===== config.mk =====
export PLATFORM = asap7
export DESIGN_NAME = tone_sample_generator
export DESIGN_NICKNAME = d
export VERILOG_FILES = /design/src/rtl/tone_sample_generator_pkg.sv /design/src/rtl/tone_sample_generator_sample_tick_gen.sv /design/src/rtl/tone_sample_generator.sv
export SDC_FILE = /design/constraint.sdc
export NUM_CORES = 1
export LEC_CHECK = 0
export ABC_AREA = 1
export ABC_CLOCK_PERIOD_IN_PS = 1300
export BUFFER_PORTS_ARGS = -buffer_cell BUFx2_ASAP7_75t_R
export CELL_PAD_IN_SITES_DETAIL_PLACEMENT = 1
export CELL_PAD_IN_SITES_GLOBAL_PLACEMENT = 1
export CORE_MARGIN = 1
export CORE_UTILIZATION = 51
export CORNER = WC
export CTS_BUF_LIST = BUFx4_ASAP7_75t_R
export CTS_CLUSTER_DIAMETER = 30
export DETAILED_ROUTE_END_ITERATION = 8
export PLACE_DENSITY = 0.91
export SLEW_MARGIN = 40
export SYNTH_ARGS = -nofsm -noshare
export SYNTH_HDL_FRONTEND = slang
export SYNTH_SLANG_ARGS = --single-unit

===== constraint.sdc =====
# times in ps, capacitances in fF
create_clock -name system_clock -period 1300 [get_ports system_clock]
set_input_delay 130 -clock system_clock [delete_from_list [all_inputs] [get_ports system_clock]]
set_output_delay 130 -clock system_clock [all_outputs]
set_load 2 [all_outputs]

===== src/rtl/tone_sample_generator_pkg.sv =====
// Shared audio definitions for the tone source, AC97 controller and sample FIFO.
//   SAMPLE_W          : width of one signed audio sample
//   AMPLITUDE_DEFAULT : default positive peak of the square wave
//   tone_state_e      : tone source FSM encodings (idle / run / pending write)
//   tick_div()        : system clocks per sample period
package tone_sample_generator_pkg;

    localparam int unsigned SAMPLE_W = 20;
    localparam logic [SAMPLE_W-1:0] AMPLITUDE_DEFAULT = 20'h3FFFF;

    typedef enum logic [1:0] {
        StIdle = 2'd0,
        StRun  = 2'd1,
        StPend = 2'd2
    } tone_state_e;

    function automatic int unsigned tick_div(input int unsigned clk_freq,
                                             input int unsigned sample_rate);
        return clk_freq / sample_rate;
    endfunction

endpackage


===== src/rtl/tone_sample_generator_sample_tick_gen.sv =====
// Sample-period divider for the tone source.
//   system_clock   in  : clock
//   system_reset_b in  : asynchronous active-low reset
//   clear          in  : hold the divider at 0 (no tick while set)
//   tick           out : one-cycle pulse every TICK_DIV cycles
module tone_sample_generator_sample_tick_gen #(
    parameter int unsigned TICK_DIV = 10
) (
    input  logic system_clock,
    input  logic system_reset_b,
    input  logic clear,
    output logic tick
);

    localparam int unsigned CNT_W = (TICK_DIV > 1) ? $clog2(TICK_DIV) : 1;
    localparam logic [CNT_W-1:0] CNT_LAST = CNT_W'(TICK_DIV - 1);

    logic [CNT_W-1:0] tick_cnt_q;

    always_ff @(posedge system_clock or negedge system_reset_b) begin
        if (!system_reset_b) begin
            tick_cnt_q <= '0;
        end else if (clear || tick_cnt_q == CNT_LAST) begin
            tick_cnt_q <= '0;
        end else begin
            tick_cnt_q <= tick_cnt_q + 1'b1;
        end
    end

    assign tick = !clear && (tick_cnt_q == CNT_LAST);

endmodule


===== src/rtl/tone_sample_generator.sv =====
// Square-wave tone source writing one signed sample per sample period into the audio FIFO.
//   system_clock      in  : single clock
//   system_reset_b    in  : asynchronous active-low reset
//   enable            in  : 1 = generate tone, 0 = return to idle and flush pending sample
//   tone_half_period  in  : samples per half-cycle, 0 = silence
//   sample_fifo_full  in  : FIFO cannot accept a write this cycle
//   sample_fifo_wr_en out : write strobe, one cycle per sample
//   sample_fifo_din   out : signed sample
//   dropped_count     out : saturating count of overwritten samples
//   volume            in  : attenuation shift, present only when TONE_VOLUME_EN is defined
module tone_sample_generator
    import tone_sample_generator_pkg::*;
#(
    parameter int unsigned          SYS_CLK_FREQ = 50_000_000,
    parameter int unsigned          SAMPLE_RATE  = 48_000,
    parameter logic [SAMPLE_W-1:0]  AMPLITUDE    = AMPLITUDE_DEFAULT,
    parameter int unsigned          PERIOD_W     = 16
) (
    input  logic                system_clock,
    input  logic                system_reset_b,
    input  logic                enable,
    input  logic [PERIOD_W-1:0] tone_half_period,
    input  logic                sample_fifo_full,
`ifdef TONE_VOLUME_EN
    input  logic [3:0]          volume,
`endif
    output logic                sample_fifo_wr_en,
    output logic [SAMPLE_W-1:0] sample_fifo_din,
    output logic [15:0]         dropped_count
);

    localparam int unsigned TICK_DIV = tick_div(SYS_CLK_FREQ, SAMPLE_RATE);
    localparam logic [SAMPLE_W-1:0] AMP_NEG = ~AMPLITUDE + 1'b1;

    tone_state_e         state_q;
    logic [PERIOD_W-1:0] phase_cnt_q;
    logic                polarity_q;   // 0 = positive half, 1 = negative half
    logic                tick;
    logic                tick_clear;
    logic [PERIOD_W:0]   phase_inc;
    logic                phase_wrap;
    logic                silent;
    logic [SAMPLE_W-1:0] raw_sample;
    logic [SAMPLE_W-1:0] next_sample;

    // Divider only runs while the FSM is active and enable is held.
    assign tick_clear = (state_q == StIdle) || !enable;

    tone_sample_generator_sample_tick_gen #(
        .TICK_DIV (TICK_DIV)
    ) u_tick_gen (
        .system_clock   (system_clock),
        .system_reset_b (system_reset_b),
        .clear          (tick_clear),
        .tick           (tick)
    );

    always_comb begin
        silent     = (tone_half_period == '0);
        phase_inc  = {1'b0, phase_cnt_q} + 1'b1;
        // >= so shrinking the half period mid-tone toggles on the next tick.
        phase_wrap = (phase_inc >= {1'b0, tone_half_period});
        raw_sample = silent ? '0 : (polarity_q ? AMP_NEG : AMPLITUDE);
`ifdef TONE_VOLUME_EN
        next_sample = $unsigned($signed(raw_sample) >>> volume);
`else
        next_sample = raw_sample;
`endif
    end

    // Write is gated by enable so a flush cycle never emits the pending sample.
    assign sample_fifo_wr_en = (state_q == StPend) && !sample_fifo_full && enable;

    always_ff @(posedge system_clock or negedge system_reset_b) begin
        if (!system_reset_b) begin
            state_q         <= StIdle;
            phase_cnt_q     <= '0;
            polarity_q      <= 1'b0;
            sample_fifo_din <= '0;
            dropped_count   <= '0;
        end else if (!enable) begin
            state_q     <= StIdle;
            phase_cnt_q <= '0;
            polarity_q  <= 1'b0;
        end else begin
            if (tick) begin
                sample_fifo_din <= next_sample;
                if (silent) begin
                    phase_cnt_q <= '0;
                end else if (phase_wrap) begin
                    phase_cnt_q <= '0;
                    polarity_q  <= !polarity_q;
                end else begin
                    phase_cnt_q <= phase_inc[PERIOD_W-1:0];
                end
            end

            unique case (state_q)
                StIdle: state_q <= StRun;
                StRun: begin
                    if (tick) begin
                        state_q <= StPend;
                    end
                end
                StPend: begin
                    if (tick) begin
                        // New sample replaces din; it is a drop only if the old one never left.
                        state_q <= StPend;
                        if (sample_fifo_full && dropped_count != 16'hFFFF) begin
                            dropped_count <= dropped_count + 1'b1;
                        end
                    end else if (!sample_fifo_full) begin
                        state_q <= StRun;
                    end
                end
                default: state_q <= StIdle;
            endcase
        end
    end

endmodule


After elaboration in Yosys (flattened, before gate mapping)

Index checks and enable logic that the tools add are counted.

Output and inout port bits: 37
Bits in registers: 66
Bits of input ports: 20

Reductions and logical operators: 16
Add/sub/neg operators: 3
Magnitude comparators: 1
Equal/unequal tests: 9
Muxes and demuxes: 16

Operators by type and width:

| operator                | count |
|---|---|
| $mux W16                | 4 |
| $mux W20                | 2 |
| $add A16 B1 Y17 const B | 1 |
| $ge A17 B16 Y1          | 1 |
| $add A16 B1 Y16 const B | 1 |
| $logic_not A16 Y1       | 1 |
| $ne A16 B16 Y1 const B  | 1 |
| $add A11 B1 Y11 const B | 1 |
| $eq A11 B11 Y1 const B  | 1 |
| $mux W11                | 1 |
| $mux W2                 | 4 |
| $pmux W2 S3             | 1 |
| $logic_and A1 B1 Y1     | 4 |
| $logic_not A1 Y1        | 4 |
| $mux W1                 | 4 |
| $ne A2 B1 Y1 const B    | 2 |
| $ne A4 B4 Y1 const B    | 1 |
| $reduce_and A2 Y1       | 2 |
| $reduce_and A4 Y1       | 1 |
| $ne A3 B3 Y1 const B    | 1 |
| $reduce_and A3 Y1       | 1 |
| $eq A2 B1 Y1 const B    | 1 |
| $eq A2 B2 Y1 const B    | 1 |
| $logic_not A2 Y1        | 1 |
| other kinds (2)         | 3 |

Depth between registers and ports, before layout

Gate-level depths: netlist of run 1.

Depth after elaboration: 7
Gate-level depth with buffers: 15

By module

From an unflattened synthesis of run 1, not the netlist that was laid out.

Cells, all modules: 467
Area total of the unflattened synthesis: 59.691 um^2

Modules (own cells, without submodules):

| module                                | times used | area each (um^2) | cells each |
|---|---|---|---|
| tone_sample_generator                 | 1          | 48.493           | 395 |
| tone_sample_generator_sample_tick_gen | 1          | 11.197           | 72 |

Worst setup path after synthesis of run 1

Ideal clock, no wire load.

Kind: reg-to-reg
Start point: reg dropped_count[1]
End point: reg dropped_count[10]
Cell stages (with the launch flop): 16
Buffers on the path: 1
Data required time: 1259.8 ps
Setup slack: 658.2 ps
Arrival time: 601.6 ps
Cells stage by stage: DFFASRHQNx1 NOR2x2 AND2x2 NAND2x1 NOR2x1 NAND2x2 NOR2x1 NAND2x1 NOR2x1 NAND2x2 NOR2x2 AND2x2 AOI21x1 BUFx4f NAND2x1 OAI21x1

Word-level cells in the longest chain between the ends: 3
Elaborated cells on any way between the ends: 4
Classes of those cells: add/sub: 1; eq/ne: 1; reduce/logical: 2

Ends and longest elaborated chain:

| what                                                    | line                         | source |
|---|---|---|
| start: declaration                                      | tone_sample_generator.sv:29  | `output logic [15:0] dropped_count` |
| start signal: assignment                                | tone_sample_generator.sv:110 | `dropped_count <= dropped_count + 1'b1;` |
| branches (longest 3 deep; another with $add A16 B1 Y16) | n/a                          |  |

Parallel ways; which one is timed is not known.
A chain may end at the register's enable or synchronous reset.

Final worst setup path of run 1

Start point: reg dropped_count[1]
End point: reg dropped_count[9]

The elaborated chain is that of the path after synthesis.

==> flow_metrics.py, run 1 <==
metrics = {
    "status": {
        "status": "complete, no violations",
    },
    "placement": {
        "portBuffers": 56,
        "dp_slack_ps": 564,
        "place_congestion": 0.550,
        "dp_hpwl_um": 985,
        "dp.cells": 655,
    },
    "sta": {
        "period_share_pct": 56.3,
        "clock_skew_ps": 6.03,
        "worst_pin_slew_ps": 168,
        "fin_setup_tns_ps": 0,
        "drv_slew": 0,
        "finalWorstSetupSlack_ps": 568,
        "setup_viol": 0,
        "post-route-min-period_ps": 732,
        "max-slew-margin-rel_pct": 47.4,
        "final_hold_viol_count": 0,
        "rsz0062_at_grt": "no",
        "clock.fmax_ghz": 1.37,
    },
    "clocking": {
        "cts_tree": "built",
        "clock-root-buffer": "BUFx4",
        "htree_levels": 2,
        "cts.sinks": 49,
        "clk_pin_slew_ps": 40,
        "clockBufferDepth": 2,
        "cts_resized": 0,
        "cts_inserted_buffers": 5,
        "insertion_delay_ps": 84,
        "hold_buffers": 0,
        "post-cts-setup-buffers": 0,
    },
    "cells_and_area": {
        "fillers": 900,
        "syn_to_final_growth_pct": 13.5,
        "layout.nets": 608,
        "drive_above_1_share_pct": 23.0,
        "final_util_pct": 59.7,
        "regArea_um2": 18.6,
        "antenna_cells": 0,
        "multi_input_comb_area_um2": 35.2,
        "final_cell_count_no_fill": 666,
    },
    "floorplanning": {
        "core.rowCount": 39,
        "initial_utilization_pct": 52.6,
        "boundaryPins": 57,
        "die_width_um": 12.8,
        "die-area_um2": 165,
        "core_area_um2": 114,
        "chipHeight_um": 12.8,
    },
    "critical_path": {
        "cp_cell_sequence": "NOR2x2 -> AND2x2 -> NAND2x1 -> NOR2x1 -> NAND2x2 -> NOR2x1 -> NAND2x1 -> NOR2x1 -> NAND2x2 -> NOR2x2 -> AND2x2 -> AOI21x1 -> BUFx2 -> BUFx6f -> BUFx6f -> AOI21x1 -> NOR2x1",
        "crit_type": "reg2reg",
        "endpoint_kind": "register",
        "worst_path_max_delay_cell": "DFFASRHQNx1",
        "cp_max_fo": 9,
        "max_stage_delay_ps": 116,
        "start_kind": "register",
        "cp_common_cell": "NOR2x1",
        "cp_num_buf_inv": 3,
        "arrival_ps": 795,
        "worstPathRequired_ps": 1362,
        "crit_family": "simple AND/OR/NAND/NOR gates",
    },
    "power_and_ir_drop": {
        "p_leak_nw": 754,
        "p_clk_share_pct": 34.1,
        "swShare_pct": 36.3,
        "switchingPower_w": 0.0000187,
        "p_int_w": 0.0000321,
        "p_total_w": 0.0000515,
        "pwr-share-comb_pct": 22.5,
        "seqPwrFrac_pct": 43.4,
        "ir_drop_uv": 422,
        "p_per_area_nw_per_um2": 759,
    },
    "route": {
        "first_pass_iters": 3,
        "drtIter0Drc": 98,
        "vias": 4215,
        "drc_errors": 0,
        "wire_per_inst_um": 1.81,
        "viasPerCell": 6.33,
        "ant_nets": 0,
        "routed_wirelength_mm": 1.21,
    },
    "yosys": {
        "yosysSeqAreaShare_pct": 31.0,
        "synthCells": 490,
        "syn-cell-area_um2": 59.8,
        "ys_ff_latch": 49,
        "ys_warn_count": 1,
        "synth_ff_type": "DFFASRHQNx1",
        "synthDistinctLibCells": 34,
        "syn-mean-instance-area_um2": 0.122,
        "synth-async-reset-ratio_pct": 100,
    },
    "min_path": {
        "hp-class": "in2async",
    },
    "grt": {
        "grt_max_degree": 37,
        "track_usage_pct": 9.25,
        "grt_pass1_vias": 4284,
        "grt_pass1_wl_mm": 2.01,
        "grt_overflow": 0,
    },
    "flow_run": {
        "cap_violations": 0,
    },
}
-- state kept, by name, summed over array words and instances (netlist names) --
register               count
sample_fifo_din            3
phase_cnt_q               16
state_q                    2
polarity_q                 1
u_tick_gen.tick_cnt_q     11
dropped_count             16
-- final timing paths --
path / from / to / slack, ps / cells past startpoint
worst max-delay path: dropped_count[1]$_DFFE_PN0P_ / dropped_count[9]$_DFFE_PN0P_ / 568 / 17
worst min-delay path: system_reset_b / sample_fifo_din[17]$_DFFE_PN0P_ / 46 / 1
worst max register to register: dropped_count[1]$_DFFE_PN0P_ / dropped_count[9]$_DFFE_PN0P_ / 568 / 17
worst min register to register: dropped_count[3]$_DFFE_PN0P_ / dropped_count[3]$_DFFE_PN0P_ / 86 / 1
max in group asynchronous: system_reset_b / phase_cnt_q[11]$_DFFE_PN0P_ / 1106 / 2
min in group system_clock: dropped_count[3]$_DFFE_PN0P_ / dropped_count[3]$_DFFE_PN0P_ / 86 / 1
-- cells in the final DEF (no fill, tap or decap), types with 2 or more instances in the layout --
cell         instances
INVx1               81
NAND2x1             67
NOR2x1              59
BUFx2               57
DFFASRHQNx1         49
TIEHIx1             49
OAI21x1             47
AOI21x1             22
OR3x1               21
AND3x1              17
XOR2x2              17
AND2x2              14
NAND3x1             12
NAND2x2              9
INVx2                7
AO21x1               7
BUFx3                7
OA21x2               6
NOR2x2               6
BUFx4                6
OR4x1                4
AND4x1               3
XOR2x1               3
NOR3x1               3
AND5x1               2
AO22x1               2
AOI22x1              2
OAI22x1              2
BUFx6f               2
-- power groups by stage --
stage	Combinational (W)	Sequential, W	Clock, W
3_5_place_dp	0.0000115	0.0000231	0
5_1_grt	0.0000123	0.0000224	0.0000189
6_report	0.0000116	0.0000224	0.0000176
4_1_cts	0.0000115	0.0000224	0.0000177
3_3_place_gp	0.0000111	0.0000231	0
2_1_floorplan	0.00000920	0.0000228	0
-- layout make-up --
class,count,area share (%)
Clock inverter,1,0.0859
Multi-Input combinational cell,329,51.8
Clock buffer,6,0.902
Sequential cell,49,27.4
Inverter,88,5.84
Tie cell,49,3.16
Timing Repair Buffer,66,7.45
Tap cell,78,3.35
-- synthesized netlist by cell type, types with 4 or more instances --
cell type	instances	area (um^2)
AND3x1	17	1.49
DFFASRHQNx1	49	18.6
AND2x2	14	1.22
NOR2x2	6	0.875
NAND2x1	67	5.86
OR4x1	4	0.408
INVx1	81	3.54
NAND2x2	9	1.31
XOR2x2	17	2.73
NOR2x1	59	5.16
OA21x2	6	0.612
OAI21x1	47	5.48
OR3x1	21	1.84
AO21x1	7	0.612
NAND3x1	12	1.92
BUFx2	19	1.39
INVx2	6	0.350
AOI21x1	22	2.57
-- kinds of logic (layout without fill, tap and decap cells) --
kind of cell	after synthesis	after routing	share of synthesized area (%)
adders and majority gates	1	1	0.219
DFF	49	49	31.0
AOI/OAI and AO/OA	89	89	17.2
buffers and inverters	111	161	10.1
other	1	49	0.0731
xor gates and xnor gates	20	20	5.43
and+or+nand+nor	219	219	36.0
-- routing by layer --
layer	vias up	GRT usage (%)	wire length (um)
M7	-	0	0
M6	0	0	0
M5	0	2.36	34
M4	40	2.19	81
M3	184	20.4	649
M2	2321	19.8	441
M1	1670	-	-
-- per-stage QoR --
step                      cell area, um^2  hold WS (ps)
after floorplan                      61.9          79.3
after global placement               66.4          82.9
after detailed placement             66.7          87.3
after CTS                            67.4          45.2
after global routing                 67.9          42.8
final                                67.9          46.3
Note: power is estimated with default switching activity, not from simulation.
==> run 2: changes to the inputs <==
--- a/config.mk
+++ b/config.mk
@@ -6,17 +6,17 @@
 export NUM_CORES = 1
 export LEC_CHECK = 0
 export ABC_AREA = 1
-export ABC_CLOCK_PERIOD_IN_PS = 1300
+export ABC_CLOCK_PERIOD_IN_PS = 670
 export BUFFER_PORTS_ARGS = -buffer_cell BUFx2_ASAP7_75t_R
 export CELL_PAD_IN_SITES_DETAIL_PLACEMENT = 1
 export CELL_PAD_IN_SITES_GLOBAL_PLACEMENT = 1
 export CORE_MARGIN = 1
-export CORE_UTILIZATION = 51
+export CORE_UTILIZATION = 43
 export CORNER = WC
 export CTS_BUF_LIST = BUFx4_ASAP7_75t_R
 export CTS_CLUSTER_DIAMETER = 30
 export DETAILED_ROUTE_END_ITERATION = 8
-export PLACE_DENSITY = 0.91
+export PLACE_DENSITY = 0.82
 export SLEW_MARGIN = 40
 export SYNTH_ARGS = -nofsm -noshare
 export SYNTH_HDL_FRONTEND = slang
==> constraint.sdc (replaced) <==
# times in ps, capacitances in fF
create_clock -name system_clock -period 670 [get_ports system_clock]
set_input_delay 67 -clock system_clock [delete_from_list [all_inputs] [get_ports system_clock]]
set_output_delay 67 -clock system_clock [all_outputs]
set_load 2 [all_outputs]
==> run 2 against run 1 <==
Effect of this change: register-to-register slack got worse by 540 ps; via count rose by 0.40%; flip-flop and latch count did not move; sequential share of layout area fell by 0.55 points; setup slack got worse by 540 ps; first-iteration DRC count fell by 60%; clock skew rose by 0.094 ps; design area rose by 2.0%; utilization fell by 8.8 points; final cell count rose by 3.5%; critical path type unchanged; critical endpoint is now phase_cnt_q[10]$_DFFE_PN0P_; largest power group unchanged.
==> flow_metrics.py, run 2 (synthesis gave the netlist of run 1 again) <==
metrics = {
    "sta": {
        "final_hold_viol_count": 0,
        "drv_slew": 0,
        "max-slew-margin-rel_pct": 50.5,
        "worst_pin_slew_ps": 158,
        "setup_viol": 0,
        "post-route-min-period_ps": 640,
        "period_share_pct": 95.5,
        "clock.fmax_ghz": 1.56,
        "clock_skew_ps": 6.13,
    },
    "route": {
        "viasPerCell": 6.14,
        "drc_errors": 0,
        "vias": 4232,
        "wire_per_inst_um": 1.74,
        "ant_nets": 0,
        "wl_m2_um": 448,
        "wl_m4_um": 81,
        "drtIter0Drc": 39,
        "m3_length_um": 641,
        "first_pass_iters": 3,
        "routed_wirelength_mm": 1.20,
    },
    "power_and_ir_drop": {
        "p_per_area_nw_per_um2": 1440,
        "ir_drop_uv": 699,
        "p_total_w": 0.0000998,
        "p_leak_nw": 774,
    },
    "floorplanning": {
        "boundaryPins": 57,
        "core_area_um2": 136,
        "core.rowCount": 43,
        "die_width_um": 13.8,
        "die-area_um2": 190,
        "initial_utilization_pct": 44.0,
        "chipHeight_um": 13.8,
    },
    "grt": {
        "grt_pass1_vias": 4263,
        "grt_overflow": 0,
        "grt_max_degree": 32,
        "grt_pass1_wl_mm": 1.98,
        "track_usage_pct": 7.82,
    },
    "critical_path": {
        "cp_max_fo": 8,
        "crit_type": "reg2reg",
        "arrival_ps": 696,
        "start_kind": "register",
        "endpoint_kind": "register",
        "worstPathRequired_ps": 726,
    },
    "clocking": {
        "cts_inserted_buffers": 5,
        "cts.sinks": 49,
        "clockBufferDepth": 2,
        "insertion_delay_ps": 85,
        "htree_levels": 2,
        "clk_pin_slew_ps": 42,
        "clock-root-buffer": "BUFx4",
        "cts_tree": "built",
    },
    "placement": {
        "portBuffers": 56,
        "dp_hpwl_um": 980,
        "placed_area_um2": 67.7,
        "place_congestion": 0.555,
    },
    "cells_and_area": {
        "antenna_cells": 0,
        "final_util_pct": 50.9,
        "final_common_cell": "INVx1",
        "design_area_um2": 69.3,
        "drive_above_1_share_pct": 24.9,
        "syn_to_final_growth_pct": 15.8,
        "layout_common_cells": "81 x INVx1, 71 x BUFx2, 67 x NAND2x1, 59 x NOR2x1",
        "reg_top3": "dropped_count: 16 flops, phase_cnt_q: 16 flops, u_tick_gen.tick_cnt_q: 11 flops",
        "layout.nets": 622,
    },
    "flow_run": {
        "cap_violations": 0,
    },
    "status": {
        "status": "complete, no violations",
    },
    "min_path": {
        "hp-class": "in2async",
    },
}
==> run 2: cell types whose count changed in the layout (fill, tap and decap cells not counted), sizes merged <==
| cell | change |
|---|---|
| BUF | +13 |
| INV | +2 |
==> run 2: layer usage <==
layer	GRT usage, %	share of wire, %	up-vias
M1	-	-	1700
M7	0	0	-
M3	17.4	53	150
M2	16.7	37	2347
M4	1.76	6.8	35
M6	0	0	0
M5	1.90	2.4	0
==> run 2: final timing paths <==
kind                                                 to                    startpoint  slack [ps]  cells after the start
max in group asynchronous   phase_cnt_q[15]$_DFFE_PN0P_                system_reset_b         501                      3
setup / recovery            phase_cnt_q[10]$_DFFE_PN0P_    phase_cnt_q[3]$_DFFE_PN0P_          30                     14
setup reg to reg            phase_cnt_q[10]$_DFFE_PN0P_    phase_cnt_q[3]$_DFFE_PN0P_          30                     14
hold / removal              phase_cnt_q[10]$_DFFE_PN0P_                system_reset_b          17                      2
hold reg to reg            dropped_count[3]$_DFFE_PN0P_  dropped_count[3]$_DFFE_PN0P_          84                      1
min in group system_clock        state_q[0]$_DFFE_PN0P_              sample_fifo_full          30                      3
==> run 2: critical path, cell delays in order (launching register included) <==
cell and delay (ps):
DFFASRHQNx1 112, NOR2x1 54, NAND2x2 29, NOR2x2 50, NAND2x1 43, NOR2x1 33, NOR2x1 39, NAND2x1 34
AOI21x1 21, NAND2x1 32, NOR2x1 34, AOI21x1 38, NAND2x2 27, BUFx6f 38, OAI21x1 19
==> run 2: metrics by stage <==
step	hold slack, ps	TNS (ps)	setup WS, ps	instances
2_1_floorplan	38.8	0	28.2	538
4_1_cts	16.5	0	6.87	681
6_report	16.9	0	30.4	689
3_5_place_dp	83.2	0	9.54	672
5_1_grt	14.8	-8.62	-3.02	689
3_3_place_gp	82.6	0	29.4	670
==> run 2: where the power goes <==
part           total [W]  internal [W]  switching [W]
logic          0.0000233    0.00000799      0.0000147
registers      0.0000429     0.0000420    0.000000874
clock network  0.0000335     0.0000116      0.0000220
total          0.0000998     0.0000615      0.0000375
==> run 2: cell type report <==
cell class / count / area (um^2)
Timing Repair Buffer: 80 / 6.20
Sequential cell: 49 / 18.6
Clock inverter: 3 / 0.175
Inverter: 88 / 3.97
Tie cell: 49 / 2.14
Multi-Input combinational cell: 329 / 35.2
Clock buffer: 5 / 0.510
Fill cell: 1007 / 66.8
Tap cell: 86 / 2.51
==> run 2: timing repair <==
item / CTS / global route
setup buffers: 0 / 6
setup endpoints to repair: 0 / 30
hold buffers: 1 / 0
endpoints found under the hold margin: 30 / 0
resized for setup: 0 / 1
==> run 3: changes to the inputs <==
--- a/config.mk
+++ b/config.mk
@@ -5,7 +5,6 @@
 export SDC_FILE = /design/constraint.sdc
 export NUM_CORES = 1
 export LEC_CHECK = 0
-export ABC_AREA = 1
 export ABC_CLOCK_PERIOD_IN_PS = 670
 export BUFFER_PORTS_ARGS = -buffer_cell BUFx2_ASAP7_75t_R
 export CELL_PAD_IN_SITES_DETAIL_PLACEMENT = 1
==> run 3 against run 2 <==
Effect of this change: the flow now finishes with violations (hold timing); routed wire length increased by 1.0%; register-to-register slack worse by 28 ps; non-clock buffer count grew 14; worst hold slack worse by 19 ps; setup slack got worse by 28 ps; global-route usage grew 0.55 points; area after synthesis shrank 8.0%; power grew 29%; largest power group unchanged; sequential share of layout area increased by 2.1 points; via count decreased by 1.9%.
==> flow_metrics.py, run 3 <==
metrics = {
    "cells_and_area": {
        "reg_top3": "dropped_count: 16 flops, phase_cnt_q: 16 flops, u_tick_gen.tick_cnt_q: 11 flops",
        "final_common_cell": "BUFx2",
        "layout_common_cells": "85 x BUFx2, 50 x INVx1, 49 x DFFASRHQNx1, 49 x TIEHIx1, 25 x NOR2x1",
        "syn_to_final_growth_pct": 16.7,
        "layout.nets": 542,
        "fillers": 880,
        "drive_above_1_share_pct": 39.2,
        "multi_input_comb_area_um2": 30.9,
        "regArea_um2": 18.6,
        "antenna_cells": 0,
        "final_cell_count_no_fill": 605,
    },
    "floorplanning": {
        "boundaryPins": 57,
        "die-area_um2": 177,
        "core.rowCount": 41,
        "chipHeight_um": 13.3,
        "initial_utilization_pct": 44.0,
        "die_width_um": 13.3,
        "core_area_um2": 125,
    },
    "yosys": {
        "ys_warn_count": 1,
        "synth_area_leaders": "DFFASRHQNx1 34%, XNOR2x2 6.4%, BUFx2 4.2%, INVx1 4.0%, NOR2x1 4.0%",
        "yosysTopAreaCell": "DFFASRHQNx1",
        "synth_top_area_share_pct": 33.8,
        "ys_ff_latch": 49,
        "syn-cell-area_um2": 55.0,
        "syn-mean-instance-area_um2": 0.132,
        "synthDistinctLibCells": 37,
        "synth.most_common_cell": "INVx1",
        "yosysSeqAreaShare_pct": 33.8,
        "synth_common_cells": "50 x INVx1, 49 x DFFASRHQNx1, 32 x BUFx2, 25 x NOR2x1",
        "synth-async-reset-ratio_pct": 100,
        "synth_ff_type": "DFFASRHQNx1",
        "synthCells": 416,
    },
    "clocking": {
        "cts_tree": "built",
        "insertion_delay_ps": 85,
        "cts.sinks": 49,
        "clock-root-buffer": "BUFx4",
        "hold_buffers": 0,
        "htree_levels": 2,
        "clockBufferDepth": 2,
        "clk_pin_slew_ps": 42,
        "cts_inserted_buffers": 5,
    },
    "sta": {
        "clock.fmax_ghz": 1.50,
        "clock_skew_ps": 5.64,
        "period_share_pct": 99.7,
        "setup_viol": 0,
        "drv_slew": 0,
        "holdWs_ps": -1.65,
        "post-route-min-period_ps": 668,
        "max-slew-margin-rel_pct": 48.4,
        "final_hold_viol_count": 3,
        "worst_pin_slew_ps": 165,
        "rsz0062_at_grt": "yes",
    },
    "placement": {
        "portBuffers": 56,
        "dp_hpwl_um": 966,
        "place_congestion": 0.555,
        "dp.cells": 589,
    },
    "critical_path": {
        "crit_type": "reg2reg",
        "worstPathRequired_ps": 729,
        "cp_cell_sequence": "OR5x1 -> OR4x1 -> OR4x1 -> XNOR2x1 -> NAND3x1 -> AO211x2 -> AND4x2 -> AO211x2",
        "max_stage_delay_ps": 101,
        "rr_startpoint": "phase_cnt_q[4]$_DFFE_PN0P_",
        "start_kind": "register",
        "arrival_ps": 727,
        "cp_max_fo": 9,
        "r2r_cells": 8,
        "endpoint_kind": "register",
        "crit_family": "simple AND/OR/NAND/NOR gates",
        "worst_path_max_delay_cell": "DFFASRHQNx1",
        "startpoint": "phase_cnt_q[4]$_DFFE_PN0P_",
        "cp_num_buf_inv": 0,
        "crit_cells": 8,
    },
    "grt": {
        "grt_pass1_wl_mm": 1.94,
        "grt_max_degree": 27,
        "grt_pass1_vias": 3975,
        "track_usage_pct": 8.37,
        "grt_overflow": 0,
    },
    "power_and_ir_drop": {
        "seqPwrFrac_pct": 37.9,
        "p_per_area_nw_per_um2": 2010,
        "switchingPower_w": 0.0000489,
        "ir_drop_uv": 1270,
        "p_leak_nw": 713,
        "p_int_w": 0.0000795,
        "pwr-share-comb_pct": 35.5,
        "swShare_pct": 37.9,
        "p_clk_share_pct": 26.6,
    },
    "flow_run": {
        "cap_violations": 0,
    },
    "status": {
        "status": "complete, but fails checks",
        "failed_checks": "hold timing",
    },
    "min_path": {
        "hp-class": "in2async",
    },
    "route": {
        "drc_errors": 0,
        "viasPerCell": 6.86,
        "ant_nets": 0,
        "drtIter0Drc": 67,
        "routed_wirelength_mm": 1.21,
        "first_pass_iters": 2,
        "vias": 4150,
        "wire_per_inst_um": 2.00,
    },
}
## run 3: cell types whose count changed after synthesis, moves of 9 or more
| cell | change |
|---|---|
| XOR2x2 | -9 |
| NAND2x2 | -9 |
| NOR2x1 | -34 |
| AND4x1 | +10 |
| OAI21x1 | -34 |
| AO21x1 | +14 |
| INVx1 | -31 |
| NAND2x1 | -52 |
| AOI21x1 | -20 |
| XNOR2x2 | +22 |
| AO211x2 | +9 |
| OR2x2 | +14 |
| BUFx2 | +13 |
## run 3: cells by family (layout without fill, tap and decap cells)
family | after synthesis | after routing | share of synthesized area (%)
buf+inv | 93 | 152 | 10.2
flops | 49 | 49 | 33.8
other cells | 1 | 49 | 0.0795
xor+xnor | 31 | 31 | 9.06
compound gates | 85 | 85 | 19.4
simple gates | 155 | 155 | 27.0
fa+ha+maj | 2 | 2 | 0.477
## run 3: power groups by stage
stage                     Combinational (W)  Clock (W)  Sequential [W]
final                             0.0000459  0.0000343       0.0000489
after global routing              0.0000481  0.0000365       0.0000491
after CTS                         0.0000448  0.0000345       0.0000489
after detailed placement          0.0000446          0       0.0000502
after global placement            0.0000436          0       0.0000502
after floorplan                   0.0000379          0       0.0000489
## run 3: layout make-up
| class | instances | share of cell area, % |
|---|---|---|
| inverters | 50 | 3.41 |
| multi-input cells | 273 | 48.2 |
| repair buffers | 94 | 11.3 |
| clock inverters | 3 | 0.341 |
| well taps | 82 | 3.72 |
| clock buffers | 5 | 0.795 |
| tie cells | 49 | 3.34 |
| flip-flops and latches | 49 | 28.9 |
## run 3: worst paths after layout
path	end	slack (ps)
setup / recovery	phase_cnt_q[12]$_DFFE_PN0P_	2
hold / removal	u_tick_gen.tick_cnt_q[10]$_DFF_PN0_	-2
setup reg to reg	phase_cnt_q[12]$_DFFE_PN0P_	2
hold reg to reg	dropped_count[11]$_DFFE_PN0P_	108
max in group asynchronous	dropped_count[8]$_DFFE_PN0P_	471
min in group system_clock	state_q[0]$_DFFE_PN0P_	31
## run 3: repair_timing
item / CTS / global route
setup endpoints to repair: 11 / 15
pin swaps: 4 / 5
setup buffers: 1 / 3
endpoints found under the hold margin: 0 / 0
gates resized for setup: 3 / 4
## run 3: through the flow
step | setup slack (ps) | cell area, um^2 | power (W) | setup TNS [ps] | util [%]
global placement | -24.5 | 62.5 | 0.0000939 | -160 | 50.0
floorplan | -10.2 | 57.2 | 0.0000868 | -86.9 | -
CTS | 0.239 | 63.4 | 0.000128 | 0 | 50.7
global route | -16.4 | 64.2 | 0.000134 | -130 | 51.4
detailed placement | -35.8 | 62.5 | 0.0000948 | -249 | 50.0
finish | 2.13 | 64.2 | 0.000129 | 0 | 51.4
## run 3: layer usage
layer | global-route usage (%) | vias up | wire, um
M2 | 18.9 | 2339 | 466
M6 | 0 | 0 | 0
M7 | 0 | - | 0
M5 | 1.65 | 0 | 17
M1 | - | 1574 | -
M3 | 18.2 | 225 | 626
M4 | 1.90 | 12 | 101
